## config.mk

```make
export PLATFORM = asap7
export DESIGN_NAME = sfx_scheduler
export DESIGN_NICKNAME = d
export VERILOG_FILES = /design/src/rtl/sfx_pkg.sv /design/src/rtl/sfx_scheduler_pattern_rom.sv /design/src/rtl/sfx_scheduler.sv
export SDC_FILE = /design/constraint.sdc
export NUM_CORES = 1
export LEC_CHECK = 0
export ABC_CLOCK_PERIOD_IN_PS = 640
export BUFFER_PORTS_ARGS = -buffer_cell BUFx2_ASAP7_75t_R
export CAP_MARGIN = 5
export CELL_PAD_IN_SITES_DETAIL_PLACEMENT = 1
export CELL_PAD_IN_SITES_GLOBAL_PLACEMENT = 1
export CORE_MARGIN = 1.5
export CORE_UTILIZATION = 55
export CORNER = BC
export DETAILED_ROUTE_END_ITERATION = 16
export PLACE_DENSITY_LB_ADDON = 0.1
export SKIP_LAST_GASP = 1
export SLEW_MARGIN = 5
export SYNTH_ARGS = -nofsm -noshare
export SYNTH_HDL_FRONTEND = slang
export SYNTH_HIERARCHICAL = 1
export SYNTH_MINIMUM_KEEP_SIZE = 0
export SYNTH_SLANG_ARGS = --single-unit
```

## constraint.sdc

```tcl
# times in ps, capacitances in fF
create_clock -name clk -period 640 [get_ports clk]
set_clock_uncertainty 20 [all_clocks]
set_input_delay 32 -clock clk [delete_from_list [all_inputs] [get_ports clk]]
set_output_delay 32 -clock clk [all_outputs]
set_load 10 [all_outputs]
```

## src/rtl/sfx_pkg.sv

```systemverilog
`default_nettype none
// ============================================================================
// Module      : sfx_pkg
// Description : Shared constants and types for the sound-effect scheduler:
//               effect ids, FSM state encoding, note indices, tone
//               half-periods and the pattern ROM entry layout.
// Revision    : 1.0 - initial release
// ============================================================================
package sfx_pkg;

    // Effect ids; the numeric value also orders priority (higher wins)
    localparam logic [1:0] SFX_NONE  = 2'd0;
    localparam logic [1:0] SFX_JUMP  = 2'd1;
    localparam logic [1:0] SFX_SCORE = 2'd2;
    localparam logic [1:0] SFX_OVER  = 2'd3;

    // Scheduler FSM states
    localparam logic [1:0] ST_IDLE = 2'd0;
    localparam logic [1:0] ST_LOAD = 2'd1;
    localparam logic [1:0] ST_PLAY = 2'd2;
    localparam logic [1:0] ST_GAP  = 2'd3;

    // Note indices stored in the pattern ROM
    localparam logic [2:0] NOTE_C4 = 3'd0;
    localparam logic [2:0] NOTE_C5 = 3'd1;
    localparam logic [2:0] NOTE_E5 = 3'd2;
    localparam logic [2:0] NOTE_G5 = 3'd3;
    localparam logic [2:0] NOTE_C6 = 3'd4;
    localparam logic [2:0] NOTE_E6 = 3'd5;
    localparam logic [2:0] NOTE_G6 = 3'd6;
    localparam logic [2:0] NOTE_C7 = 3'd7;

    // Tone half-periods in 25.175 MHz clock cycles
    localparam logic [15:0] HP_C4 = 16'd48112;
    localparam logic [15:0] HP_C5 = 16'd24056;
    localparam logic [15:0] HP_E5 = 16'd19093;
    localparam logic [15:0] HP_G5 = 16'd16056;
    localparam logic [15:0] HP_C6 = 16'd12028;
    localparam logic [15:0] HP_E6 = 16'd9547;
    localparam logic [15:0] HP_G6 = 16'd8028;
    localparam logic [15:0] HP_C7 = 16'd6014;

    // One pattern step: which note, how many game ticks, final step marker
    typedef struct packed {
        logic [2:0] note;
        logic [3:0] ticks;
        logic       last;
    } sfx_entry_t;

    // Map a note index to its half-period
    function automatic logic [15:0] note_half(input logic [2:0] note);
        logic [15:0] hp;
        case (note)
            NOTE_C4: hp = HP_C4;
            NOTE_C5: hp = HP_C5;
            NOTE_E5: hp = HP_E5;
            NOTE_G5: hp = HP_G5;
            NOTE_C6: hp = HP_C6;
            NOTE_E6: hp = HP_E6;
            NOTE_G6: hp = HP_G6;
            default: hp = HP_C7;
        endcase
        return hp;
    endfunction

    // Highest-priority pending id; bit0=jump, bit1=score, bit2=over
    function automatic logic [1:0] sfx_pick(input logic [2:0] pend);
        logic [1:0] id;
        if (pend[2])      id = SFX_OVER;
        else if (pend[1]) id = SFX_SCORE;
        else if (pend[0]) id = SFX_JUMP;
        else              id = SFX_NONE;
        return id;
    endfunction

endpackage
`default_nettype wire

```

## src/rtl/sfx_scheduler_pattern_rom.sv

```systemverilog
`default_nettype none
// ============================================================================
// Module      : sfx_pattern_rom
// Description : Combinational pattern ROM, (effect id, step index) -> entry.
//               The score pattern exists only when SFX_MILESTONE_EN is
//               defined. Unused slots return a one-tick final step so a
//               stray lookup always terminates the pattern.
// Revision    : 1.0 - initial release
// ============================================================================
module sfx_pattern_rom
    import sfx_pkg::*;
(
    input  logic [1:0]  id,
    input  logic [1:0]  idx,
    output sfx_entry_t  entry
);

    // Pattern table lookup
    always_comb begin
        entry = '{note: NOTE_C4, ticks: 4'd1, last: 1'b1};
        case (id)
            SFX_JUMP: begin
                case (idx)
                    2'd0:    entry = '{note: NOTE_C6, ticks: 4'd2, last: 1'b0};
                    2'd1:    entry = '{note: NOTE_E6, ticks: 4'd2, last: 1'b1};
                    default: entry = '{note: NOTE_C4, ticks: 4'd1, last: 1'b1};
                endcase
            end
`ifdef SFX_MILESTONE_EN
            SFX_SCORE: begin
                case (idx)
                    2'd0:    entry = '{note: NOTE_E6, ticks: 4'd3, last: 1'b0};
                    2'd1:    entry = '{note: NOTE_G6, ticks: 4'd3, last: 1'b0};
                    2'd2:    entry = '{note: NOTE_C7, ticks: 4'd6, last: 1'b1};
                    default: entry = '{note: NOTE_C4, ticks: 4'd1, last: 1'b1};
                endcase
            end
`endif
            SFX_OVER: begin
                case (idx)
                    2'd0:    entry = '{note: NOTE_G5, ticks: 4'd6,  last: 1'b0};
                    2'd1:    entry = '{note: NOTE_E5, ticks: 4'd6,  last: 1'b0};
                    2'd2:    entry = '{note: NOTE_C5, ticks: 4'd6,  last: 1'b0};
                    default: entry = '{note: NOTE_C4, ticks: 4'd15, last: 1'b1};
                endcase
            end
            default: entry = '{note: NOTE_C4, ticks: 4'd1, last: 1'b1};
        endcase
    end

endmodule
`default_nettype wire

```

## src/rtl/sfx_scheduler.sv

```systemverilog
`default_nettype none
// ============================================================================
// Module      : sfx_scheduler
// Description : Latches jump / score / game-over sound requests, arbitrates
//               them by fixed priority (over > score > jump, only over
//               preempts) and plays the selected multi-note pattern as a
//               square wave on the single speaker output. Note lengths are
//               counted in 60 Hz game ticks.
//               Optional macro SFX_MILESTONE_EN enables the score channel.
// Revision    : 1.0 - initial release
// ============================================================================
module sfx_scheduler
    import sfx_pkg::*;
#(
    parameter int HALF_PER_W = 16,
    parameter int GAP_TICKS  = 1
) (
    input  logic       clk,
    input  logic       rst_n,
    input  logic       game_tick,
    input  logic       req_over,
    input  logic       req_score,
    input  logic       req_jump,
    input  logic       mute,
    output logic       sound,
    output logic       busy,
    output logic [1:0] active_id
);

    localparam int GAP_W = (GAP_TICKS < 2) ? 1 : $clog2(GAP_TICKS + 1);

    logic [1:0]            state_q, state_d;
    logic [2:0]            pend_q, pend_d;
    logic [1:0]            active_id_q, active_id_d;
    logic [1:0]            idx_q, idx_d;
    logic [HALF_PER_W-1:0] half_q, half_d;
    logic [HALF_PER_W-1:0] cnt_q, cnt_d;
    logic [3:0]            dur_q, dur_d;
    logic                  last_q, last_d;
    logic [GAP_W-1:0]      gap_q, gap_d;
    logic                  tone_q, tone_d;
    logic                  sound_q, sound_d;
    logic                  busy_q, busy_d;

    logic                  w_req_score;
    logic                  w_preempt;
    logic                  w_note_end;
    logic                  w_gap_end;
    logic [1:0]            w_grant_id;
    sfx_entry_t            w_entry;

`ifdef SFX_MILESTONE_EN
    assign w_req_score = req_score;
`else
    assign w_req_score = req_score & 1'b0;
`endif

    // Only over preempts, and only a pattern other than itself
    assign w_preempt  = pend_q[2] && (active_id_q != SFX_OVER) &&
                        ((state_q == ST_PLAY) || (state_q == ST_GAP));
    assign w_note_end = (state_q == ST_PLAY) && game_tick && (dur_q <= 4'd1);
    assign w_gap_end  = (state_q == ST_GAP) && game_tick && (gap_q <= GAP_W'(1));
    assign w_grant_id = w_preempt ? SFX_OVER :
                        (state_q == ST_IDLE) ? sfx_pick(pend_q) : SFX_NONE;

    sfx_pattern_rom u_rom (
        .id    (active_id_q),
        .idx   (idx_q),
        .entry (w_entry)
    );

    // FSM state register
    always_ff @(posedge clk or negedge rst_n) begin
        if (!rst_n) state_q <= ST_IDLE;
        else        state_q <= state_d;
    end

    // FSM next-state logic
    always_comb begin
        state_d = state_q;
        case (state_q)
            ST_IDLE: if (pend_q != 3'b000) state_d = ST_LOAD;
            ST_LOAD: state_d = ST_PLAY;
            ST_PLAY: begin
                if (w_preempt)        state_d = ST_LOAD;
                else if (w_note_end)  state_d = last_q ? ST_IDLE :
                                                (GAP_TICKS == 0) ? ST_LOAD : ST_GAP;
            end
            default: begin
                if (w_preempt || w_gap_end) state_d = ST_LOAD;
            end
        endcase
    end

    // Datapath: pending flags, pattern step, tone and duration counters
    always_comb begin
        active_id_d = active_id_q;
        idx_d       = idx_q;
        half_d      = half_q;
        cnt_d       = cnt_q;
        dur_d       = dur_q;
        last_d      = last_q;
        gap_d       = gap_q;
        tone_d      = tone_q;

        // A request for the effect now playing is dropped; the grant clears
        pend_d[0] = (pend_q[0] | (req_jump    && active_id_q != SFX_JUMP))
                    & (w_grant_id != SFX_JUMP);
        pend_d[1] = (pend_q[1] | (w_req_score && active_id_q != SFX_SCORE))
                    & (w_grant_id != SFX_SCORE);
        pend_d[2] = (pend_q[2] | (req_over    && active_id_q != SFX_OVER))
                    & (w_grant_id != SFX_OVER);

        if (w_grant_id != SFX_NONE) begin
            active_id_d = w_grant_id;
            idx_d       = 2'd0;
            tone_d      = 1'b0;
        end else begin
            case (state_q)
                ST_LOAD: begin
                    half_d = HALF_PER_W'(note_half(w_entry.note));
                    dur_d  = w_entry.ticks;
                    last_d = w_entry.last;
                    cnt_d  = '0;
                    tone_d = 1'b0;
                end
                ST_PLAY: begin
                    if (cnt_q == half_q - HALF_PER_W'(1)) begin
                        cnt_d  = '0;
                        tone_d = ~tone_q;
                    end else begin
                        cnt_d  = cnt_q + HALF_PER_W'(1);
                    end
                    if (game_tick) dur_d = dur_q - 4'd1;
                    if (w_note_end) begin
                        dur_d  = 4'd0;
                        tone_d = 1'b0;
                        gap_d  = GAP_W'(GAP_TICKS);
                        if (last_q)               active_id_d = SFX_NONE;
                        else if (GAP_TICKS == 0)  idx_d = idx_q + 2'd1;
                    end
                end
                ST_GAP: begin
                    tone_d = 1'b0;
                    if (game_tick) gap_d = gap_q - GAP_W'(1);
                    if (w_gap_end) idx_d = idx_q + 2'd1;
                end
                default: ;
            endcase
        end
    end

    // FSM outputs, computed from the next state so they register glitch-free
    always_comb begin
        busy_d  = (state_d != ST_IDLE);
        sound_d = tone_d && (state_d == ST_PLAY) && !mute;
    end

    // Datapath and output registers
    always_ff @(posedge clk or negedge rst_n) begin
        if (!rst_n) begin
            pend_q      <= '0;
            active_id_q <= SFX_NONE;
            idx_q       <= '0;
            half_q      <= '0;
            cnt_q       <= '0;
            dur_q       <= '0;
            last_q      <= 1'b0;
            gap_q       <= '0;
            tone_q      <= 1'b0;
            sound_q     <= 1'b0;
            busy_q      <= 1'b0;
        end else begin
            pend_q      <= pend_d;
            active_id_q <= active_id_d;
            idx_q       <= idx_d;
            half_q      <= half_d;
            cnt_q       <= cnt_d;
            dur_q       <= dur_d;
            last_q      <= last_d;
            gap_q       <= gap_d;
            tone_q      <= tone_d;
            sound_q     <= sound_d;
            busy_q      <= busy_d;
        end
    end

    assign sound     = sound_q;
    assign busy      = busy_q;
    assign active_id = active_id_q;

endmodule
`default_nettype wire
```

==> metrics.yaml, run 1 <==
power:
  p_int_uw: 350
  peakVddDrop_v: 0.00318
  switching_share: 0.462
  p_leak_uw: 0.0260
  combPwrFrac: 0.583
  clock_power_share: 0.095
  p_sw_uw: 300
  pwr_density_cell_nw_per_um2: 12600
  pwr-share-seq: 0.322
worst_setup_path:
  critPathBufInv: 0
  worstRegToRegCells: 7
  cp_cell_sequence: "AND3x1, AND4x2, NOR3x1, OR5x1, OR5x1, AO21x2, OA211x2"
  r2r-end: "cnt_q[12]$_DFFE_PN0P_"
  r2r_slack_ps: 283
  critPathTopFamily: "simple AND/OR/NAND/NOR gates"
  startpoint_type: "flip-flop"
  slowest_delay_ps: 63
  critPathCaptureType: "flip-flop"
  worstReg2RegStart: "half_q[1]$_DFFE_PN0P_"
  cp.required_ps: 660
  path_class: "flip-flop to flip-flop"
  critPathSlowestCell: "DFFASRHQNx1"
  crit_arrival_ps: 378
  cp_max_fo: 13
  cpMostUsedCell: "OR5x1"
clock_tree:
  cts_tree: "done"
  ctsHtreeMaxLevel: 2
  cts.sinks: 48
  numCtsBuffers: 5
  clock-root-buffer: "BUFx2"
  clock_path_buffers: 2
  clock_latency_ps: 43
  cts_resized: 0
  clk_pin_slew_ps: 35
routing:
  vias: 3240
  avgRoutedWirePerCell_microns: 1.92
  dr_wl_m4_microns: 42
  ant_nets: 0
  vias_per_cell: 7.04
  wl_m3_microns: 509
  drc: 0
  wl_microns: 882
  firstDrtPassIters: 4
  wl_m2_microns: 319
  first_iter_violations: 70
global_routing:
  use_m3: 0.174
  overflow: 0
  use_m4: 0.0146
  grt_pass1_vias: 3112
  m2_usage: 0.151
  grt_pass1_wl_microns: 1490
  grt_max_degree: 49
  grt.total_usage: 0.0737
  grt.busiest_layer: "M3"
logic_synthesis:
  synthAdderAreaFrac: 0.00278
  synth-seq-cells: 48
  synth_flop_cell: "DFFASRHQNx1"
  synth_area_leaders: "DFFASRHQNx1, AND3x1, AO21x1"
  synth-simple-area-share: 0.265
  ys_seq_area_frac: 0.386
  synth_top_area_share: 0.386
  ys_warn_count: 33
  synth_comb_area_leader: "simple AND/OR/NAND/NOR gates"
  syn-instance-count: 342
  mappedNetlistArea_sq_um: 47.2
  synth-xor-area-share: 0.0782
  async_flop_share: 1.00
  ys_types: 40
  synth_compound_area_frac: 0.196
  avgSynthCellArea_sq_um: 0.138
  yosysTopAreaCell: "DFFASRHQNx1"
placed_design:
  port-buffer-count: 9
  gp_congestion: 0.534
  dp_hpwl_microns: 665
timing:
  relSlewSlack: 0.506
  hold_viol: 0
  drv_slew: 0
  rsz0062_at_grt: "false"
  setup_viol: 0
  fmax_mhz: 2800
  worstMarginPinSlew_ps: 158
  period_needed_ps: 357
  setup_tns_ps: 0
  fin_crit_sh: 0.559
final_layout:
  layout.nets: 400
  area_growth_pct: 8.90
  layout-drive-gt1-share: 0.256
  utilization: 0.625
  antenna_cells: 0
worst_hold_path:
  hold_class: "primary input to asynchronous set/reset pin"
floorplan:
  initial_core_util: 0.574
  io_pins: 11
  core_sq_um: 82.3
  die_area_sq_um: 150
  num_rows: 33
  chipWidth_microns: 12.3
  die_h_microns: 12.3
flow_run:
  maxCapViolations: 0
outcome:
  status: "finished clean"
[worst max-delay path by stage]
| stage | startpoint | end | slack (ps) | depth (start not counted) |
|---|---|---|---|---|
| 2_1_floorplan | half_q[1]$_DFFE_PN0P_ | cnt_q[15]$_DFFE_PN0P_ | 336 | 10 |
| 3_3_place_gp | half_q[1]$_DFFE_PN0P_ | cnt_q[12]$_DFFE_PN0P_ | 288 | 7 |
| 3_5_place_dp | half_q[1]$_DFFE_PN0P_ | cnt_q[12]$_DFFE_PN0P_ | 285 | 7 |
| 4_1_cts | half_q[1]$_DFFE_PN0P_ | cnt_q[12]$_DFFE_PN0P_ | 284 | 7 |
| 5_1_grt | half_q[1]$_DFFE_PN0P_ | cnt_q[12]$_DFFE_PN0P_ | 274 | 7 |
| 6_report | half_q[1]$_DFFE_PN0P_ | cnt_q[12]$_DFFE_PN0P_ | 283 | 7 |
[worst reg2reg max path, stage delays in order, from the launching register on]
cell and delay, ps:
DFFASRHQNx1 63, AND3x1 51, AND4x2 44, NOR3x1 15, OR5x1 33, OR5x1 56, AO21x2 41, OA211x2 36
[power groups by stage]
stage / clock network, uW / logic, uW / registers, uW
3_3_place_gp: 0 / 371 / 210
2_1_floorplan: 0 / 377 / 190
6_report: 61.7 / 379 / 209
3_5_place_dp: 0 / 375 / 212
5_1_grt: 66.3 / 395 / 213
4_1_cts: 63.0 / 378 / 209
[layout by cell type, fill, tap and decap left out, types with 6 or more instances in the layout]
cell type | Yosys | routed
DFFASRHQNx1 | 48 | 48
TIEHIx1 | 1 | 48
INVx1 | 38 | 38
AND3x1 | 31 | 31
AO21x1 | 24 | 24
BUFx2 | 13 | 21
AND2x2 | 17 | 17
OR3x1 | 17 | 17
NAND2x1 | 16 | 16
OA21x2 | 13 | 13
XOR2x2 | 13 | 13
AOI21x1 | 11 | 11
AND4x1 | 11 | 11
NOR2x1 | 10 | 10
OAI21x1 | 10 | 10
XNOR2x2 | 10 | 10
OR2x2 | 6 | 6
OA211x2 | 6 | 6
[per-stage QoR]
step           total power, uW  std cells  instance area (sq um)  hold slack, ps  setup slack, ps
3_3_place_gp               581        445                   50.1            20.9              288
3_5_place_dp               587        445                   50.1            20.8              285
4_1_cts                    650        460                   51.4            1.64              284
6_report                   650        460                   51.4            2.93              283
2_1_floorplan              567        389                   49.3           -4.90              336
5_1_grt                    674        460                   51.4           0.382              274
[kinds of logic after synthesis]
logic type,Yosys count
and+or+nand+nor,130
AOI/OAI and AO/OA,82
buffers and inverters,57
DFF,48
xor gates and xnor gates,23
adders and majority gates,1
other,1
[area by class of cell]
class	count	area [sq um]
multi-input combinational	236	25.6
tie	48	2.10
tap	66	1.92
fill	628	30.9
clock buffer	6	0.598
sequential	48	18.2
inverter	38	1.66
timing repair buffer	16	1.17
clock inverter	2	0.160
[registers in the layout, indices dropped and copies added (netlist names)]
register   cells
sound          1
state_q        2
half_q        15
busy           1
active_id      2
last_q         1
idx_q          2
tone_q         1
pend_q         3
cnt_q         16
dur_q          4
[metal layers]
metal | up-vias | share of wire
M6 | 0 | 0
M2 | 1885 | 0.36
M7 | - | 0
M4 | 11 | 0.048
M1 | 1240 | -
M3 | 104 | 0.58
M5 | 0 | 0.012
[Yosys cell counts (3+ instances only)]
library cell / count
NOR2x1: 10
OR5x1: 4
NOR3x1: 3
OA21x2: 13
OR4x1: 4
AOI21x1: 11
NAND3x1: 3
AND2x4: 3
OR2x2: 6
XNOR2x2: 10
OA211x2: 6
AND2x2: 17
INVx1: 38
BUFx6f: 4
AND3x1: 31
AO32x1: 3
DFFASRHQNx1: 48
XOR2x2: 13
OR3x1: 17
AOI22x1: 3
BUFx2: 13
AO21x1: 24
AO22x1: 4
NAND2x1: 16
OAI21x1: 10
AND4x1: 11
[repair_timing]
item	in CTS	in global routing
hold buffers	7	0
hold endpoints to repair	22	0
endpoints found under the setup margin	0	0
setup buffers	0	0
No activity file was read; power rests on OpenSTA's default activity.
==> run 2, diff against run 1 <==
--- a/config.mk
+++ b/config.mk
@@ -5,13 +5,13 @@
 export SDC_FILE = /design/constraint.sdc
 export NUM_CORES = 1
 export LEC_CHECK = 0
-export ABC_CLOCK_PERIOD_IN_PS = 640
+export ABC_CLOCK_PERIOD_IN_PS = 315
 export BUFFER_PORTS_ARGS = -buffer_cell BUFx2_ASAP7_75t_R
 export CAP_MARGIN = 5
 export CELL_PAD_IN_SITES_DETAIL_PLACEMENT = 1
 export CELL_PAD_IN_SITES_GLOBAL_PLACEMENT = 1
 export CORE_MARGIN = 1.5
-export CORE_UTILIZATION = 55
+export CORE_UTILIZATION = 46
 export CORNER = BC
 export DETAILED_ROUTE_END_ITERATION = 16
 export PLACE_DENSITY_LB_ADDON = 0.1
==> constraint.sdc (replaced) <==
# times in ps, capacitances in fF
create_clock -name clk -period 315 [get_ports clk]
set_clock_uncertainty 20 [all_clocks]
set_input_delay 15.75 -clock clk [delete_from_list [all_inputs] [get_ports clk]]
set_output_delay 15.75 -clock clk [all_outputs]
set_load 10 [all_outputs]
==> metrics.yaml, run 2 (same netlist as run 1, synthesis figures left out) <==
clock_tree:
  clk_pin_slew_ps: 35
  ctsHtreeMaxLevel: 2
  clock_path_buffers: 2
  clock-root-buffer: "BUFx2"
  numCtsBuffers: 5
  cts_tree: "done"
  clock_latency_ps: 44
  cts_setup_buffers: 0
  cts.sinks: 48
power:
  p_leak_uw: 0.0283
  pwr-share-seq: 0.272
  combPwrFrac: 0.623
  clock_power_share: 0.105
  pwr_density_cell_nw_per_um2: 26000
  switching_share: 0.444
  peakVddDrop_v: 0.00678
  p_sw_uw: 624
  p_int_uw: 780
final_layout:
  antenna_cells: 0
  top_register: "cnt_q"
  layout.nets: 426
  final_cell_mix: "DFFASRHQNx1, TIEHIx1, INVx1"
  top_regs: "cnt_q x16, half_q x15, dur_q x4"
  largest_register_ffs: 16
  final_area_sq_um: 54.0
  area_growth_pct: 14.5
  layout-drive-gt1-share: 0.302
global_routing:
  overflow: 0
  m2_usage: 0.137
  use_m4: 0.0153
  grt_pass1_vias: 3176
  grt.total_usage: 0.0664
  use_m3: 0.150
  grt.busiest_layer: "M3"
  grt_max_degree: 49
  grt_pass1_wl_microns: 1540
routing:
  ant_nets: 0
  wl_microns: 933
  avgRoutedWirePerCell_microns: 1.89
  drc: 0
  first_iter_violations: 61
  vias_per_cell: 6.76
  firstDrtPassIters: 3
  vias: 3337
outcome:
  status: "finished clean"
worst_setup_path:
  cpMostUsedCell: "OR5x1"
  critPathTopFamily: "simple AND/OR/NAND/NOR gates"
  cp_max_fo: 9
  critPathSlowestCell: "DFFASRHQNx1"
  path_class: "flip-flop to flip-flop"
  cp_cell_sequence: "AND3x1, AND4x2, NOR3x1, OR5x1, OR5x1, BUFx6f, OR5x1, NAND2x1"
  crit_arrival_ps: 316
  slowest_delay_ps: 48
  critPathCaptureType: "flip-flop"
  critPathBufInv: 1
  cp.required_ps: 324
  startpoint_type: "flip-flop"
timing:
  rsz0062_at_grt: "false"
  setup_tns_ps: 0
  fin_crit_sh: 0.975
  period_needed_ps: 307
  setup_viol: 0
  drv_slew: 0
  worstMarginPinSlew_ps: 161
  relSlewSlack: 0.496
  hold_viol: 0
  fmax_mhz: 3260
flow_run:
  maxCapViolations: 0
placed_design:
  gp_congestion: 0.534
  dpl_cell_area_sq_um: 52.0
  port-buffer-count: 9
  dp_hpwl_microns: 689
floorplan:
  initial_core_util: 0.468
  die_area_sq_um: 172
  core_sq_um: 101
  chipWidth_microns: 13.1
  die_h_microns: 13.1
  io_pins: 11
  num_rows: 37
worst_hold_path:
  hold_class: "primary input to asynchronous set/reset pin"
-- run 2: cell types whose count changed in the layout (fill, tap and decap cells not counted), sizes merged --
cell,previous run,this run
BUF,22,49
INV,40,39
-- run 2: cell type report --
class	instances	area (sq um)
Tap cell	74	2.16
Clock inverter	1	0.102
Fill cell	716	46.9
Multi-Input combinational cell	236	25.6
Inverter	38	1.66
Timing Repair Buffer	42	3.38
Clock buffer	7	0.831
Tie cell	48	2.10
Sequential cell	48	18.2
-- run 2: final timing paths --
path,from,endpoint,slack (ps),depth (start not counted)
worst min-delay path,rst_n,cnt_q[7]$_DFFE_PN0P_,2,3
worst max-delay path,half_q[5]$_DFFE_PN0P_,sound$_DFF_PN0_,8,8
min in group clk,game_tick,state_q[0]$_DFF_PN0_,6,5
worst max register to register,half_q[5]$_DFFE_PN0P_,sound$_DFF_PN0_,8,8
worst min register to register,half_q[15]$_DFFE_PN0P_,half_q[15]$_DFFE_PN0P_,21,1
max in group asynchronous,rst_n,half_q[1]$_DFFE_PN0P_,238,3
-- run 2: per-layer routing --
metal | share of wire | routed length [microns]
M2 | 0.38 | 351
M3 | 0.56 | 519
M4 | 0.048 | 45
M5 | 0.016 | 15
M6 | 0 | 0
M7 | 0 | 0
-- run 2: power groups by stage --
stage	combinational, uW	clock [uW]	sequential [uW]
5_1_grt	912	156	388
2_1_floorplan	766	0	385
6_report	875	147	382
3_5_place_dp	861	0	389
4_1_cts	874	149	383
3_3_place_gp	857	0	387
-- run 2: stage by stage --
step	util	setup slack [ps]	power [uW]	cells	hold WS [ps]
floorplan	-	11.4	1150	389	-21.2
global placement	0.515	18.3	1240	471	9.65
detailed placement	0.515	15.9	1250	471	9.53
CTS	0.535	10.5	1410	494	1.93
global route	0.535	1.21	1460	494	2.72
finish	0.535	8.00	1400	494	2.31
-- run 2: worst min-delay path: stages --
cell   delay, ps
BUFx2         10
BUFx2         11
BUFx2         62
-- run 2: repair_timing --
| action | 4_1_cts | 5_1_grt |
|---|---|---|
| endpoints found under the hold margin | 54 | 0 |
| hold buffers | 15 | 0 |
| gates resized for setup | 0 | 0 |
==> run 3, diff against run 2 <==
--- a/config.mk
+++ b/config.mk
@@ -14,7 +14,7 @@
 export CORE_UTILIZATION = 46
 export CORNER = BC
 export DETAILED_ROUTE_END_ITERATION = 16
-export PLACE_DENSITY_LB_ADDON = 0.1
+export PLACE_DENSITY_LB_ADDON = 0.05
 export SKIP_LAST_GASP = 1
 export SLEW_MARGIN = 5
 export SYNTH_ARGS = -nofsm -noshare
==> metrics.yaml, run 3 (same netlist as run 1, synthesis figures left out) <==
worst_setup_path:
  crit_arrival_ps: 319
  critPathSlowestCell: "DFFASRHQNx1"
  slowest_delay_ps: 58
  cp_max_fo: 6
  cp_cell_sequence: "AND3x1, AND4x2, NOR3x1, OR5x1, OR5x2, OR5x1, NAND2x1, BUFx2"
  critPathCaptureType: "flip-flop"
  cp.required_ps: 326
  r2r_slack_ps: 7
  cpMostUsedCell: "OR5x1"
  critPathBufInv: 1
  critPathTopFamily: "simple AND/OR/NAND/NOR gates"
  startpoint_type: "flip-flop"
  path_class: "flip-flop to flip-flop"
placed_design:
  gp_congestion: 0.524
  dp_hpwl_microns: 704
  dp_cells: 472
  port-buffer-count: 9
  dpl_cell_area_sq_um: 52.0
floorplan:
  core_sq_um: 101
  num_rows: 37
  die_h_microns: 13.1
  initial_core_util: 0.468
  io_pins: 11
  die_area_sq_um: 172
  chipWidth_microns: 13.1
timing:
  setup_tns_ps: 0
  worstMarginPinSlew_ps: 166
  period_needed_ps: 308
  drv_slew: 0
  hold_viol: 0
  fin_crit_sh: 0.977
  relSlewSlack: 0.483
  fmax_mhz: 3250
  rsz0062_at_grt: "false"
  setup_viol: 0
global_routing:
  grt_pass1_wl_microns: 1550
  overflow: 0
  grt_pass1_vias: 3243
  grt.total_usage: 0.0672
  grt_max_degree: 45
clock_tree:
  clk_pin_slew_ps: 32
  cts_tree: "done"
  numCtsBuffers: 5
  clock-root-buffer: "BUFx2"
  ctsHtreeMaxLevel: 2
  cts.sinks: 48
  clock_path_buffers: 2
  clock_latency_ps: 44
power:
  pwr_density_cell_nw_per_um2: 25600
  p_total_uw: 1390
  p_leak_uw: 0.0287
  peakVddDrop_v: 0.00627
final_layout:
  layout.nets: 433
  nFillCells: 739
  top_register: "cnt_q"
  antenna_cells: 0
  final_cell_mix: "DFFASRHQNx1, TIEHIx1, INVx1"
  layout-drive-gt1-share: 0.319
  top_regs: "cnt_q x16, half_q x15, dur_q x4"
  largest_register_ffs: 16
  area_growth_pct: 15.3
  fin_cells: 501
  final_area_sq_um: 54.4
routing:
  avgRoutedWirePerCell_microns: 1.88
  first_iter_violations: 41
  vias: 3317
  vias_per_cell: 6.62
  drc: 0
  wl_microns: 941
  firstDrtPassIters: 4
  ant_nets: 0
worst_hold_path:
  hold_class: "primary input to flip-flop"
flow_run:
  maxCapViolations: 0
outcome:
  status: "finished clean"
run 3: cell count changes in the layout (fill, tap and decap cells not counted), sizes merged:
cell	delta
BUF	+7
run 3: final timing paths:
path                                        start  cells past startpoint                     end
max                        half_q[10]$_DFFE_PN0P_                      8         sound$_DFF_PN0_
min                                          mute                      6         sound$_DFF_PN0_
max reg2reg                half_q[10]$_DFFE_PN0P_                      8         sound$_DFF_PN0_
min reg2reg                half_q[15]$_DFFE_PN0P_                      1  half_q[15]$_DFFE_PN0P_
max in group asynchronous                   rst_n                      6  half_q[13]$_DFFE_PN0P_
min in group asynchronous                   rst_n                      6  half_q[12]$_DFFE_PN0P_
run 3: layer usage:
metal	GRT usage	routed length [microns]
M7	0	0
M6	0	0
M5	0.0148	14
M4	0.0131	37
M3	0.155	529
M2	0.139	359
run 3: final cells by class:
class / count / area (sq um) / area share
Inverter: 38 / 1.66 / 0.0305
Tie cell: 48 / 2.10 / 0.0386
Clock inverter: 1 / 0.0729 / 0.00134
Multi-Input combinational cell: 236 / 25.6 / 0.471
Timing Repair Buffer: 49 / 3.95 / 0.0726
Clock buffer: 7 / 0.671 / 0.0123
Tap cell: 74 / 2.16 / 0.0396
Sequential cell: 48 / 18.2 / 0.334
run 3: metrics by stage:
| stage | worst slack [ps] | utilization | hold slack [ps] |
|---|---|---|---|
| after floorplan | 11.4 | - | -21.2 |
| final | 7.10 | 0.540 | 3.43 |
| after detailed placement | 4.73 | 0.516 | 10.1 |
| after global routing | 0.243 | 0.540 | 0.945 |
| after CTS | 2.78 | 0.536 | 1.13 |
| after global placement | 8.75 | 0.516 | 9.71 |
run 3: repair_timing:
action / in CTS / in global routing
hold buffers: 18 / 0
setup buffers: 0 / 3
resized for setup: 0 / 2
endpoints found under the setup margin: 0 / 2
hold endpoints to repair: 54 / 0
run 3: worst register-to-register path, stage by stage (launching register included):
cell and delay (ps):
DFFASRHQNx1 58, AND3x1 28, AND4x2 34, NOR3x1 15, OR5x1 33, OR5x2 48
OR5x1 39, NAND2x1 9, BUFx2 14
run 3: power breakdown:
part | internal [uW] | switching, uW
registers | 305 | 80.7
logic | 419 | 463
clock network | 49.2 | 76.6
